$ cat src/rtl/threshold_pkg.sv
// Shared types, constants and actor handshake macro for the threshold frame scheduler.
`ifndef THRESHOLD_PKG_SV
`define THRESHOLD_PKG_SV

// A token moves when the producer sends and the consumer is ready.
`define ACTOR_FIRE(send, rdy) ((send) & (rdy))

package threshold_pkg;

    localparam int unsigned DEF_DATA_W    = 8;
    localparam int unsigned ACTOR_COUNT_W = 16;

    localparam logic [DEF_DATA_W-1:0] PIX_MAX = '1;

    typedef enum logic {
        S_CFG = 1'b0,
        S_RUN = 1'b1
    } state_e;

endpackage

`endif

$ cat src/rtl/threshold_frame_counter.sv
// Pixel counter with enable, synchronous clear and a terminal-count flag.
module threshold_frame_counter #(
    parameter int unsigned      CNT_W = 18,
    parameter logic [CNT_W-1:0] LAST  = '1
) (
    input  logic             clk,
    input  logic             rst_n,
    input  logic             en_i,
    input  logic             clr_i,
    output logic [CNT_W-1:0] count_o,
    output logic             tc_c
);

    logic [CNT_W-1:0] count_q, count_d;

    // Clear wins over increment so the terminal pixel returns the count to zero.
    always_comb begin
        count_d = count_q;
        if (clr_i) begin
            count_d = '0;
        end else if (en_i) begin
            count_d = count_q + CNT_W'(1);
        end
    end

    always_ff @(posedge clk or negedge rst_n) begin
        if (!rst_n) begin
            count_q <= '0;
        end else begin
            count_q <= count_d;
        end
    end

    assign count_o = count_q;
    assign tc_c    = (count_q == LAST);

endmodule

$ cat src/rtl/threshold_frame_scheduler.sv
// Frame sequencer for the threshold actor: one config token, then a frame of pixels,
// each binarised against the latched threshold with one cycle of latency.
module threshold_frame_scheduler
    import threshold_pkg::*;
#(
    parameter int unsigned DATA_W  = DEF_DATA_W,
    parameter int unsigned FRAME_W = 512,
    parameter int unsigned FRAME_H = 512,
    parameter int unsigned CNT_W   = 18,
    parameter bit          INVERT  = 1'b0
) (
    input  logic                     CLK,
    input  logic                     RESET,
    input  logic [DATA_W-1:0]        Cfg_DATA,
    input  logic                     Cfg_SEND,
    input  logic [ACTOR_COUNT_W-1:0] Cfg_COUNT,
    output logic                     Cfg_ACK,
    input  logic [DATA_W-1:0]        In1_DATA,
    input  logic                     In1_SEND,
    input  logic [ACTOR_COUNT_W-1:0] In1_COUNT,
    output logic                     In1_ACK,
    input  logic                     Out1_RDY,
    input  logic                     Out1_ACK,
    output logic [DATA_W-1:0]        Out1_DATA,
    output logic                     Out1_SEND,
    output logic [ACTOR_COUNT_W-1:0] Out1_COUNT,
    output logic                     frame_done,
    output logic [CNT_W-1:0]         pix_count
);

    localparam logic [CNT_W-1:0] LAST_PIX = CNT_W'(FRAME_W * FRAME_H - 1);

    state_e                   state_q, state_d;
    logic [DATA_W-1:0]        thresh_q, thresh_d;
    logic [DATA_W-1:0]        out_data_q;
    logic                     out_send_q;
    logic [ACTOR_COUNT_W-1:0] out_count_q;
    logic                     frame_done_q;
    logic                     cfg_hs;
    logic                     fire;
    logic                     hit;
    logic                     last_pix;

    logic unused_ok;
    assign unused_ok = ^{Cfg_COUNT, In1_COUNT, Out1_ACK};

    threshold_frame_counter #(
        .CNT_W (CNT_W),
        .LAST  (LAST_PIX)
    ) u_counter (
        .clk     (CLK),
        .rst_n   (RESET),
        .en_i    (fire),
        .clr_i   (fire & last_pix),
        .count_o (pix_count),
        .tc_c    (last_pix)
    );

    // Next-state and handshake decode; config is only accepted between frames.
    always_comb begin
        state_d  = state_q;
        thresh_d = thresh_q;
        cfg_hs   = 1'b0;
        fire     = 1'b0;
        case (state_q)
            S_CFG: begin
                cfg_hs = Cfg_SEND;
                if (cfg_hs) begin
                    thresh_d = Cfg_DATA;
                    state_d  = S_RUN;
                end
            end
            S_RUN: begin
                fire = `ACTOR_FIRE(In1_SEND, Out1_RDY);
                if (fire && last_pix) begin
                    state_d = S_CFG;
                end
            end
            default: state_d = S_CFG;
        endcase
    end

    assign hit     = (In1_DATA > thresh_q) ^ INVERT;
    assign Cfg_ACK = cfg_hs & RESET;
    assign In1_ACK = fire;

    always_ff @(posedge CLK or negedge RESET) begin
        if (!RESET) begin
            state_q      <= S_CFG;
            thresh_q     <= '0;
            out_data_q   <= '0;
            out_send_q   <= 1'b0;
            out_count_q  <= '0;
            frame_done_q <= 1'b0;
        end else begin
            state_q      <= state_d;
            thresh_q     <= thresh_d;
            out_send_q   <= fire;
            out_count_q  <= fire ? ACTOR_COUNT_W'(1) : '0;
            frame_done_q <= fire & last_pix;
            if (fire) begin
                out_data_q <= hit ? {DATA_W{1'b1}} : '0;
            end
        end
    end

    assign Out1_DATA  = out_data_q;
    assign Out1_SEND  = out_send_q;
    assign Out1_COUNT = out_count_q;
    assign frame_done = frame_done_q;

endmodule

$ cat config.mk
export PLATFORM = ihp-sg13g2
export DESIGN_NAME = threshold_frame_scheduler
export DESIGN_NICKNAME = d
export VERILOG_FILES = /design/src/rtl/threshold_pkg.sv /design/src/rtl/threshold_frame_counter.sv /design/src/rtl/threshold_frame_scheduler.sv
export SDC_FILE = /design/constraint.sdc
export NUM_CORES = 1
export LEC_CHECK = 0
export BUFFER_PORTS_ARGS = -buffer_cell sg13g2_buf_2
export CAP_MARGIN = 20
export CORE_MARGIN = 25
export CORE_UTILIZATION = 30
export CTS_CLUSTER_SIZE = 4
export DETAILED_ROUTE_END_ITERATION = 8
export GPL_ROUTABILITY_DRIVEN = 1
export PLACE_DENSITY = 0.57
export SKIP_CTS_REPAIR_TIMING = 1
export SLEW_MARGIN = 20
export SYNTH_ARGS = -nofsm -noshare
export SYNTH_HDL_FRONTEND = slang
export SYNTH_SLANG_ARGS = --single-unit
$ cat constraint.sdc
create_clock -name CLK -period 4.17 [get_ports CLK]
set_clock_uncertainty 0.15 [all_clocks]
set_input_delay 0.834 -clock CLK [delete_from_list [all_inputs] [get_ports CLK]]
set_output_delay 0.834 -clock CLK [all_outputs]
set_load 0.005 [all_outputs]
# Yosys cells after proc, flatten, opt, wreduce, memory -nomap -nowiden
# Cells that the tools add are included.
dict set report totals {
  ff_bits 38
  inputBits 54
  out_inout_bits 46
  word_cells 26
}
dict set report op_classes {
  addsub 1
  magnitude_cmp 1
  eq_ne 1
  n_mux 9
  bitwise_logic 4
  reduce_logical 3
}
# operator count
set ops {}
lappend ops {{$mux W18} 2}
lappend ops {{$add A18 B1 Y18 const B} 1}
lappend ops {{$eq A18 B18 Y1 const B} 1}
lappend ops {{$gt A8 B8 Y1} 1}
lappend ops {{$mux W8} 1}
lappend ops {{$mux W1} 5}
lappend ops {{$and A1 B1 Y1} 3}
lappend ops {{$pmux W1 S2} 1}
lappend ops {{$reduce_and A2 Y1} 1}
lappend ops {{$reduce_bool A2 Y1} 1}
lappend ops {{$logic_and A1 B1 Y1} 1}
lappend ops {{$not A1 Y1} 1}

# Longest topological paths before layout
# Gate-level depths: netlist (run 1).
dict set report logic_depth {
  depth_word 4
  depth_mapped 6
  ltp_nobuf 6
}

# By module
# Synthesis (run 1) repeated with hierarchy kept, for this count alone.
dict set report unflattened {
  hier_cells 191
  hier_area_um2 3057.2
}
# mod n_inst cells_each area_per_inst_um2 seq_area_each_um2
set by_module_without_submodules {}
lappend by_module_without_submodules {threshold_frame_counter 1 100 1705.5 881.8}
lappend by_module_without_submodules {threshold_frame_scheduler 1 91 1351.7 587.9}

# Least setup slack after synthesis (run 1)
# OpenSTA, ideal clock, no wires.
dict set report synth_path {
  path_type {input to output}
  startpoint {input Cfg_SEND}
  endpoint {output Cfg_ACK}
  arrival_ns 1.339
  required_ns 3.186
  setup_slack_ns 1.847
  stages 3
  n_path_buf 1
  path_cell_list {nor2b_1 > buf_1 > and2_1}
}
dict set report synth_via {
  elab_chain_cells 2
}
# item line_no
set synth_rtl {}
lappend synth_rtl {{start: declaration} threshold_frame_scheduler.sv:15} ;# input logic Cfg_SEND,
lappend synth_rtl {{$mux W1} threshold_frame_scheduler.sv:65} ;# case (state_q)
lappend synth_rtl {{$and A1 B1 Y1} threshold_frame_scheduler.sv:84} ;# assign Cfg_ACK = cfg_hs & RESET;
lappend synth_rtl {{end: declaration} threshold_frame_scheduler.sv:17} ;# output logic Cfg_ACK,
# Every way passes these cells.

# Final worst setup path (run 1)
# Same ends and word-level chain as after synthesis.

==> results of run 1 <==
[routing by layer]
metal	routed length, um	part of all wire
Metal5	0	0
Metal4	0	0
Metal3	2470	0.43
Metal2	3330	0.57
[kinds of logic after synthesis]
family | count (synthesis) | synth area share
AND/OR/NAND/NOR | 50 | 0.171
XOR/XNOR | 18 | 0.0990
AO/OA/AOI/OAI | 17 | 0.0632
other | 1 | 0.00275
buffers and inverters | 33 | 0.0866
multiplexers | 3 | 0.0206
flip-flops | 30 | 0.557
[Yosys cell counts (all sizes together)]
library cell / number / area (um2)
and2: 4 / 36.3
xnor2: 13 / 189
a22oi: 1 / 10.8
xor2: 5 / 72.6
o21ai: 11 / 99.8
tielo: 1 / 7.26
nor2b: 6 / 54.4
nand3: 10 / 90.7
and4: 1 / 14.5
nand2b: 5 / 45.4
buf: 24 / 174
nand3b: 1 / 12.7
nand4: 3 / 32.7
nor2: 4 / 29.0
nand2: 12 / 87.1
nor3: 3 / 27.2
a21oi: 3 / 27.2
inv: 9 / 54.4
mux2: 3 / 54.4
a221oi: 2 / 29.0
dfrbpq: 30 / 1470
nor4: 1 / 21.8
[state kept, by name, summed over array words and instances (netlist names)]
name,cells
Out1_COUNT,1
Out1_DATA,1
frame_done,1
state_q,1
thresh_q,8
u_counter.count_o,18
[final cells by class]
type | count | area, um2
fillers | 555 | 5230
clock buffers | 9 | 131
flip-flops and latches | 30 | 1470
tie cells | 15 | 109
repair buffers | 58 | 513
clock inverters | 2 | 10.9
multi-input cells | 88 | 934
inverters | 9 | 54.4
[worst register-to-register path, stage delays in order, from the launching register on]
cell and delay, ns:
dfrbpq_1 0.21, nand3_1 0.28, inv_4 0.09, nand4_1 0.33, nor4_2 0.32, and4_1 0.26, xor2_1 0.11
[metrics by stage]
step | hold slack (ns) | instances | total power, mW
after CTS | 0.146 | 211 | 0.714
after global placement | 0.132 | 200 | 0.559
after floorplan | 0.127 | 166 | 0.509
final | 0.140 | 211 | 0.706
after global routing | 0.159 | 211 | 0.740
after detailed placement | 0.136 | 200 | 0.562
[path summary, 6_finish.rpt]
path / from / depth (start not counted) / endpoint
setup / recovery: Cfg_SEND / 4 / Cfg_ACK
min in group asynchronous: RESET / 1 / u_counter.count_o[15]$_DFFE_PN0P_
hold / removal: u_counter.count_o[3]$_DFFE_PN0P_ / 1 / u_counter.count_o[3]$_DFFE_PN0P_
setup reg to reg: state_q$_DFF_PN0_ / 6 / u_counter.count_o[17]$_DFFE_PN0P_
max in group asynchronous: RESET / 3 / u_counter.count_o[0]$_DFFE_PN0P_
hold reg to reg: u_counter.count_o[3]$_DFFE_PN0P_ / 1 / u_counter.count_o[3]$_DFFE_PN0P_
[power groups by stage]
stage	combinational [mW]	sequential [mW]	clock, mW
4_1_cts	0.0986	0.460	0.155
6_report	0.0966	0.460	0.150
2_1_floorplan	0.0479	0.462	0
5_1_grt	0.109	0.464	0.168
3_3_place_gp	0.0954	0.464	0
3_5_place_dp	0.0979	0.464	0
==> results.json, run 1 <==
{
  "cp.required_ns": 3.19,
  "gp_congestion": 0.484,
  "grt_use_metal3": 0.0612,
  "endpoint_kind": "output pin",
  "routedWlPerCell_um": 27.5,
  "track_usage": 0.0398,
  "max-vdd-ir-drop_mv": 1.61,
  "antenna_found_initial": 0,
  "worstSetupPathType": "in -> out",
  "maxSlewHeadroom": 0.859,
  "start_util": 0.313,
  "diodes": 0,
  "wirelength_mm": 5.80,
  "cpMostUsedCell": "buf_2",
  "first_global_vias": 1167,
  "final_common_cell": "buf_2",
  "hold_violations": 0,
  "drv_fanout": 0,
  "num_rows": 24,
  "well_tap_count": 0,
  "critPathSlowestCell": "nor2b_1",
  "crit_path_start_kind": "input port",
  "critical_path.cell_chain": "buf_2 > nor2b_1 > and2_1 > buf_2",
  "ant_nets": 0,
  "stdcell_area_um2": 3220,
  "placed_cell_area_um2": 3080,
  "use_metal2": 0.103,
  "setup_violations": 0,
  "cts_root_buf": "buf_4",
  "grt_util_metal4": 0,
  "numPortBuffers": 51,
  "drc": 0,
  "io_pins": 100,
  "die_w_um": 144,
  "syn_inst": 152,
  "coreArea_um2": 8450,
  "grt_busiest_layer": "Metal2",
  "finalCoreUtilization": 0.381,
  "cap_violations": 0,
  "insertion_delay_ns": 0.22,
  "tns_ns": 0,
  "slew_violations": 0,
  "dieArea_um2": 20700,
  "synth-seq-cells": 30,
  "pre_cts_ws_ns": 1.62,
  "cts_tree": "built",
  "drt_pass1_iterations": 3,
  "p_int_uw": 569,
  "clkPwrFrac": 0.212,
  "post-dp-hpwl_mm": 4.80,
  "drt_iter0_drc": 32,
  "grt_overflow_total": 0,
  "leakagePower_nw": 338,
  "synthDistinctLibCells": 23,
  "num_vias": 1059,
  "path_max_fanout": 6,
  "ys_seq_area_frac": 0.557,
  "cts_buffers": 9,
  "grt_pass1_wl_mm": 8.30,
  "syn_area_um2": 2640,
  "synth_area_per_cell_um2": 17.4,
  "die_y_um": 144,
  "worstMarginPinSlew_ns": 0.354,
  "min_period_ns": 2.32,
  "power.switching_uw": 137,
  "syn_to_final_growth_pct": 22.1,
  "cp_num_buf_inv": 2,
  "rsz0062_at_grt": "false",
  "synth_warnings": 1,
  "cts_sinks": 30,
  "fin_ws_ns": 1.85,
  "p_comb_frac": 0.137,
  "rrSetupSlack_ns": 2.31,
  "status": "finished, final reports clean",
  "clk_pin_slew_worst_paths_ns": 0.03,
  "grt_max_degree": 9,
  "fin_nets": 265,
  "drive_gt1_frac": 0.294,
  "vias_per_cell": 5.02,
  "max_freq_ghz": 0.431,
  "htreeDepth": 3,
  "max_stage_delay_ns": 0.23,
  "power_density_nw_per_um2": 219,
  "p_seq_frac": 0.651,
  "worstPathArrival_ns": 1.34,
  "final_cell_mix": "buf_2, dfrbpq_1, tielo",
  "cts_buffer_depth": 2,
  "path_delay_family": "simple AND/OR/NAND/NOR gates",
  "hold_path.class": "reg -> reg",
  "switching_share": 0.194,
  "fin_crit_sh": 0.557
}
Note: power is estimated with default switching activity, not from simulation.
==> inputs of run 2 (changes only) <==
--- a/config.mk
+++ b/config.mk
@@ -12,7 +12,7 @@
 export CTS_CLUSTER_SIZE = 4
 export DETAILED_ROUTE_END_ITERATION = 8
 export GPL_ROUTABILITY_DRIVEN = 1
-export PLACE_DENSITY = 0.57
+export PLACE_DENSITY = 0.59
 export SKIP_CTS_REPAIR_TIMING = 1
 export SLEW_MARGIN = 20
 export SYNTH_ARGS = -nofsm -noshare
==> constraint.sdc (replaced) <==
create_clock -name CLK -period 2.1 [get_ports CLK]
set_clock_uncertainty 0.15 [all_clocks]
set_input_delay 0.42 -clock CLK [delete_from_list [all_inputs] [get_ports CLK]]
set_output_delay 0.42 -clock CLK [all_outputs]
set_load 0.005 [all_outputs]
==> run 2 against run 1 <==
Flip-flop and latch count is the same. Sequential power increased by 98%. Sequential share of layout area decreased by 0.20 points. Via count shrank 0.47%. Largest power group unchanged. Worst setup slack worse by 1.3 ns. Register-to-register slack worse by 1.8 ns. Routed wire length down 4.2%. Highest routed layer is now Metal4. Critical path depth is 4 higher. Hold slack barely moved. Total power up 98%.
==> results.json, run 2 (synthesis gave the netlist of run 1 again) <==
{
  "final_common_cell": "buf_2",
  "track_usage": 0.0383,
  "tns_ns": 0,
  "cp_num_cells": 8,
  "cpMostUsedCell": "nand3_1",
  "ant_nets": 0,
  "grt_pass1_wl_mm": 8.04,
  "crit_start": "Out1_RDY",
  "status": "finished, final reports clean",
  "insertion_delay_ns": 0.22,
  "drive_gt1_frac": 0.291,
  "clk_pin_slew_worst_paths_ns": 0.04,
  "io_pins": 100,
  "largest_reg_flops": 18,
  "max_stage_delay_ns": 0.25,
  "cap_violations": 0,
  "first_global_vias": 1204,
  "drt_pass1_iterations": 4,
  "grt_max_degree": 9,
  "vias_per_cell": 4.95,
  "setup_violations": 0,
  "fin_crit_sh": 0.752,
  "die_w_um": 144,
  "path_delay_family": "simple AND/OR/NAND/NOR gates",
  "fin_nets": 267,
  "endpoint_kind": "register",
  "start_util": 0.313,
  "coreArea_um2": 8450,
  "maxSlewHeadroom": 0.886,
  "cts_sinks": 30,
  "rrSetupSlack_ns": 0.56,
  "cts_root_buf": "buf_4",
  "dieArea_um2": 20700,
  "holdWs_ns": 0.140,
  "worstMarginPinSlew_ns": 0.285,
  "drv_fanout": 0,
  "critPathSlowestCell": "nor3_1",
  "drt_iter0_drc": 61,
  "placed_cell_area_um2": 3100,
  "antenna_found_initial": 0,
  "cp.required_ns": 2.05,
  "leakagePower_nw": 337,
  "die_y_um": 144,
  "diodes": 0,
  "critical_path.cell_chain": "buf_2 > nand3_1 > inv_4 > nand4_1 > buf_1 > nor3_1 > nand3_1 > xnor2_1",
  "pre_cts_ws_ns": 0.274,
  "cp_num_buf_inv": 3,
  "cts_buffer_depth": 2,
  "max-vdd-ir-drop_mv": 2.58,
  "gp_congestion": 0.508,
  "drc": 0,
  "crit_path_start_kind": "input port",
  "wirelength_mm": 5.56,
  "slew_violations": 0,
  "syn_to_final_growth_pct": 22.6,
  "numPortBuffers": 51,
  "well_tap_count": 0,
  "critical_path.endpoint": "u_counter.count_o[8]$_DFFE_PN0P_",
  "rsz0062_at_grt": "false",
  "fin_ws_ns": 0.520,
  "power_density_nw_per_um2": 432,
  "cts_buffers": 9,
  "post-dp-hpwl_mm": 4.64,
  "final_cell_mix": "buf_2, dfrbpq_1, tielo",
  "path_max_fanout": 6,
  "num_vias": 1054,
  "max_freq_ghz": 0.633,
  "worstSetupPathType": "in -> reg",
  "stdcell_area_um2": 3240,
  "r2r-end": "u_counter.count_o[8]$_DFFE_PN0P_",
  "routedWlPerCell_um": 26.1,
  "hold_path.class": "reg -> reg",
  "cts_tree": "built",
  "rr_worst_depth": 7,
  "worstPathArrival_ns": 1.53,
  "grt_overflow_total": 0,
  "r2r-start": "state_q$_DFF_PN0_",
  "min_period_ns": 1.58,
  "hold_violations": 0,
  "htreeDepth": 3,
  "num_rows": 24
}
-- run 2: changes by cell type in the layout (fill, tap and decap cells not counted), sizes merged --
cell  delta
buf      +2
-- run 2: final cells by class --
type	count	area [um2]
clock buffer	9	131
clock inverter	2	10.9
fill	546	5210
inverter	9	54.4
multi-input combinational	88	934
sequential	30	1470
tie	15	109
timing repair buffer	60	528
-- run 2: worst min path at each step --
stage | cells after the start | endpoint | start | slack [ns]
after floorplan | 1 | u_counter.count_o[11]$_DFFE_PN0P_ | u_counter.count_o[11]$_DFFE_PN0P_ | 0.13
after global placement | 1 | u_counter.count_o[11]$_DFFE_PN0P_ | u_counter.count_o[11]$_DFFE_PN0P_ | 0.13
after detailed placement | 1 | u_counter.count_o[16]$_DFFE_PN0P_ | u_counter.count_o[16]$_DFFE_PN0P_ | 0.14
after CTS | 1 | u_counter.count_o[16]$_DFFE_PN0P_ | u_counter.count_o[16]$_DFFE_PN0P_ | 0.14
after global routing | 1 | u_counter.count_o[16]$_DFFE_PN0P_ | u_counter.count_o[16]$_DFFE_PN0P_ | 0.17
final | 1 | u_counter.count_o[16]$_DFFE_PN0P_ | u_counter.count_o[16]$_DFFE_PN0P_ | 0.14
-- run 2: worst reg2reg max path: stages, from the launching register on --
cell	delay, ns
dfrbpq_1	0.20
nand3_1	0.15
inv_4	0.06
nand4_1	0.18
buf_1	0.15
nor3_1	0.25
nand3_1	0.16
xnor2_1	0.12
-- run 2: per-layer routing --
metal   wire (um)  GRT usage  share of wire  up-vias
Metal1          -          -              -      609
Metal2       3190      0.103           0.57      439
Metal3       2350     0.0563           0.42        6
Metal4         24          0         0.0043        0
Metal5          0          0              0        -
-- run 2: report_power, final --
part / total (mW) / switching [mW] / internal (mW)
clock: 0.296 / 0.137 / 0.159
combinational: 0.189 / 0.0873 / 0.102
sequential: 0.913 / 0.0438 / 0.869
-- run 2: stage by stage --
step           total power, mW   util  std cells
2_1_floorplan             1.01      -        166
6_report                  1.40  0.383        213
5_1_grt                   1.46  0.383        213
3_5_place_dp              1.12  0.366        202
4_1_cts                   1.41  0.383        213
3_3_place_gp              1.12  0.366        202
==> inputs of run 3 (changes only) <==
==> constraint.sdc (replaced) <==
create_clock -name CLK -period 1.4 [get_ports CLK]
set_clock_uncertainty 0.15 [all_clocks]
set_input_delay 0.28 -clock CLK [delete_from_list [all_inputs] [get_ports CLK]]
set_output_delay 0.28 -clock CLK [all_outputs]
set_load 0.005 [all_outputs]
==> run 3 against run 2 <==
Worst setup slack worse by 0.42 ns. Design area up 3.3%. Register-to-register slack got worse by 0.46 ns. Highest routed layer is now Metal5. Global-route usage is 0.20 points higher. Combinational power grew 63%. Hold slack got worse by 0.067 ns. Critical path depth is the same. Die area unchanged. Count of clock-buffer cells in the layout unchanged. Core utilization up 1.2 points. Via count grew 4.6%.
==> results.json, run 3 (synthesis gave the netlist of run 1 again) <==
{
  "drt_pass1_iterations": 3,
  "io_pins": 100,
  "cap_violations": 0,
  "max_freq_ghz": 0.768,
  "slew_violations": 0,
  "fill_cells": 564,
  "drv_fanout": 0,
  "ant_nets": 0,
  "status": "finished, final reports clean",
  "fin_ws_ns": 0.0980,
  "cts_tree": "built",
  "stdcell_area_um2": 3340,
  "cpMostUsedCell": "buf_4",
  "antenna_found_initial": 0,
  "endpoint_kind": "register",
  "vias_per_cell": 4.92,
  "power_density_nw_per_um2": 631,
  "numPortBuffers": 51,
  "cts_root_buf": "buf_4",
  "cp.required_ns": 1.34,
  "syn_to_final_growth_pct": 26.6,
  "worstSetupPathType": "reg -> reg",
  "finalPower_mw": 2.11,
  "placed_cell_area_um2": 3180,
  "cts_buffer_depth": 2,
  "pre_cts_ws_ns": -0.0704,
  "min_period_ns": 1.30,
  "leakagePower_nw": 330,
  "rsz0062_at_grt": "true",
  "path_max_fanout": 4,
  "drive_gt1_frac": 0.313,
  "drt_iter0_drc": 62,
  "die_w_um": 144,
  "diodes": 0,
  "fin_nets": 278,
  "grt_pass1_wl_mm": 8.68,
  "num_rows": 24,
  "max-vdd-ir-drop_mv": 3.91,
  "cts_sinks": 30,
  "largest_reg_flops": 18,
  "cp_num_buf_inv": 3,
  "gp_congestion": 0.510,
  "grt_max_degree": 9,
  "insertion_delay_ns": 0.22,
  "routedWlPerCell_um": 26.1,
  "final_cell_mix": "buf_2, dfrbpq_1, tielo, buf_1, xnor2_1",
  "maxSlewHeadroom": 0.904,
  "cts_buffers": 9,
  "critical_path.cell_chain": "nand3_1 > buf_4 > inv_4 > nand4_1 > buf_4 > nor4_2 > and4_2 > xor2_1",
  "num_vias": 1103,
  "first_global_vias": 1228,
  "register_area_um2": 1470,
  "htreeDepth": 3,
  "dieArea_um2": 20700,
  "path_delay_family": "simple AND/OR/NAND/NOR gates",
  "multiInputGateArea_um2": 936,
  "well_tap_count": 0,
  "tns_ns": 0,
  "grt_overflow_total": 0,
  "coreArea_um2": 8450,
  "max_stage_delay_ns": 0.23,
  "die_y_um": 144,
  "wirelength_mm": 5.84,
  "worstPathArrival_ns": 1.25,
  "critPathSlowestCell": "and4_2",
  "hold_violations": 0,
  "final_common_cell": "buf_2",
  "drc": 0,
  "crit_path_start_kind": "register",
  "post-dp-hpwl_mm": 4.87,
  "setup_violations": 0,
  "start_util": 0.313,
  "worstMarginPinSlew_ns": 0.241,
  "hold_path.class": "in -> reg",
  "clk_pin_slew_worst_paths_ns": 0.04,
  "fin_crit_sh": 0.930,
  "track_usage": 0.0404
}
## run 3: cell types whose count changed in the layout (fill, tap and decap cells not counted), sizes merged
cell / change
buf: +11
## run 3: area by class of cell
cell class | count | share of cell area
tie cells | 15 | 0.0326
repair buffers | 71 | 0.188
inverters | 9 | 0.0163
clock inverters | 2 | 0.00326
flip-flops and latches | 30 | 0.441
clock buffers | 9 | 0.0391
multi-input cells | 88 | 0.280
## run 3: tightest hold or removal path, cell delays in order
cell,delay (ns)
buf_2,0.06
nand2_1,0.03
o21ai_1,0.04
## run 3: worst paths after layout
path	from	to	slack, ns	cells past startpoint
max in group asynchronous	RESET	Out1_COUNT[0]$_DFF_PN0_	0.64	2
hold reg to reg	u_counter.count_o[8]$_DFFE_PN0P_	u_counter.count_o[8]$_DFFE_PN0P_	0.14	1
setup reg to reg	state_q$_DFF_PN0_	u_counter.count_o[17]$_DFFE_PN0P_	0.1	8
setup / recovery	state_q$_DFF_PN0_	u_counter.count_o[17]$_DFFE_PN0P_	0.1	8
hold / removal	Cfg_DATA[7]	thresh_q[7]$_DFFE_PN0P_	0.07	3
min in group asynchronous	RESET	u_counter.count_o[11]$_DFFE_PN0P_	0.15	1
## run 3: per-layer routing
layer / share of wire / routed length, um / global-route usage / vias up
Metal2: 0.61 / 3580 / 0.115 / 460
Metal5: 0.0062 / 36 / 0 / -
Metal3: 0.38 / 2220 / 0.0540 / 2
Metal1: - / - / - / 639
Metal4: 0.00017 / 1 / 0 / 2
## run 3: metrics by stage
step,hold slack [ns],util,instances
floorplan,0.126,-,166
global placement,0.134,0.376,211
detailed placement,0.136,0.376,211
CTS,0.0633,0.393,222
global route,0.0582,0.396,224
finish,0.0726,0.396,224
## run 3: power breakdown
part / total [mW] / switching, mW / internal, mW
Combinational: 0.309 / 0.147 / 0.161
Clock: 0.434 / 0.195 / 0.238
Sequential: 1.36 / 0.0586 / 1.31
Total: 2.11 / 0.401 / 1.71
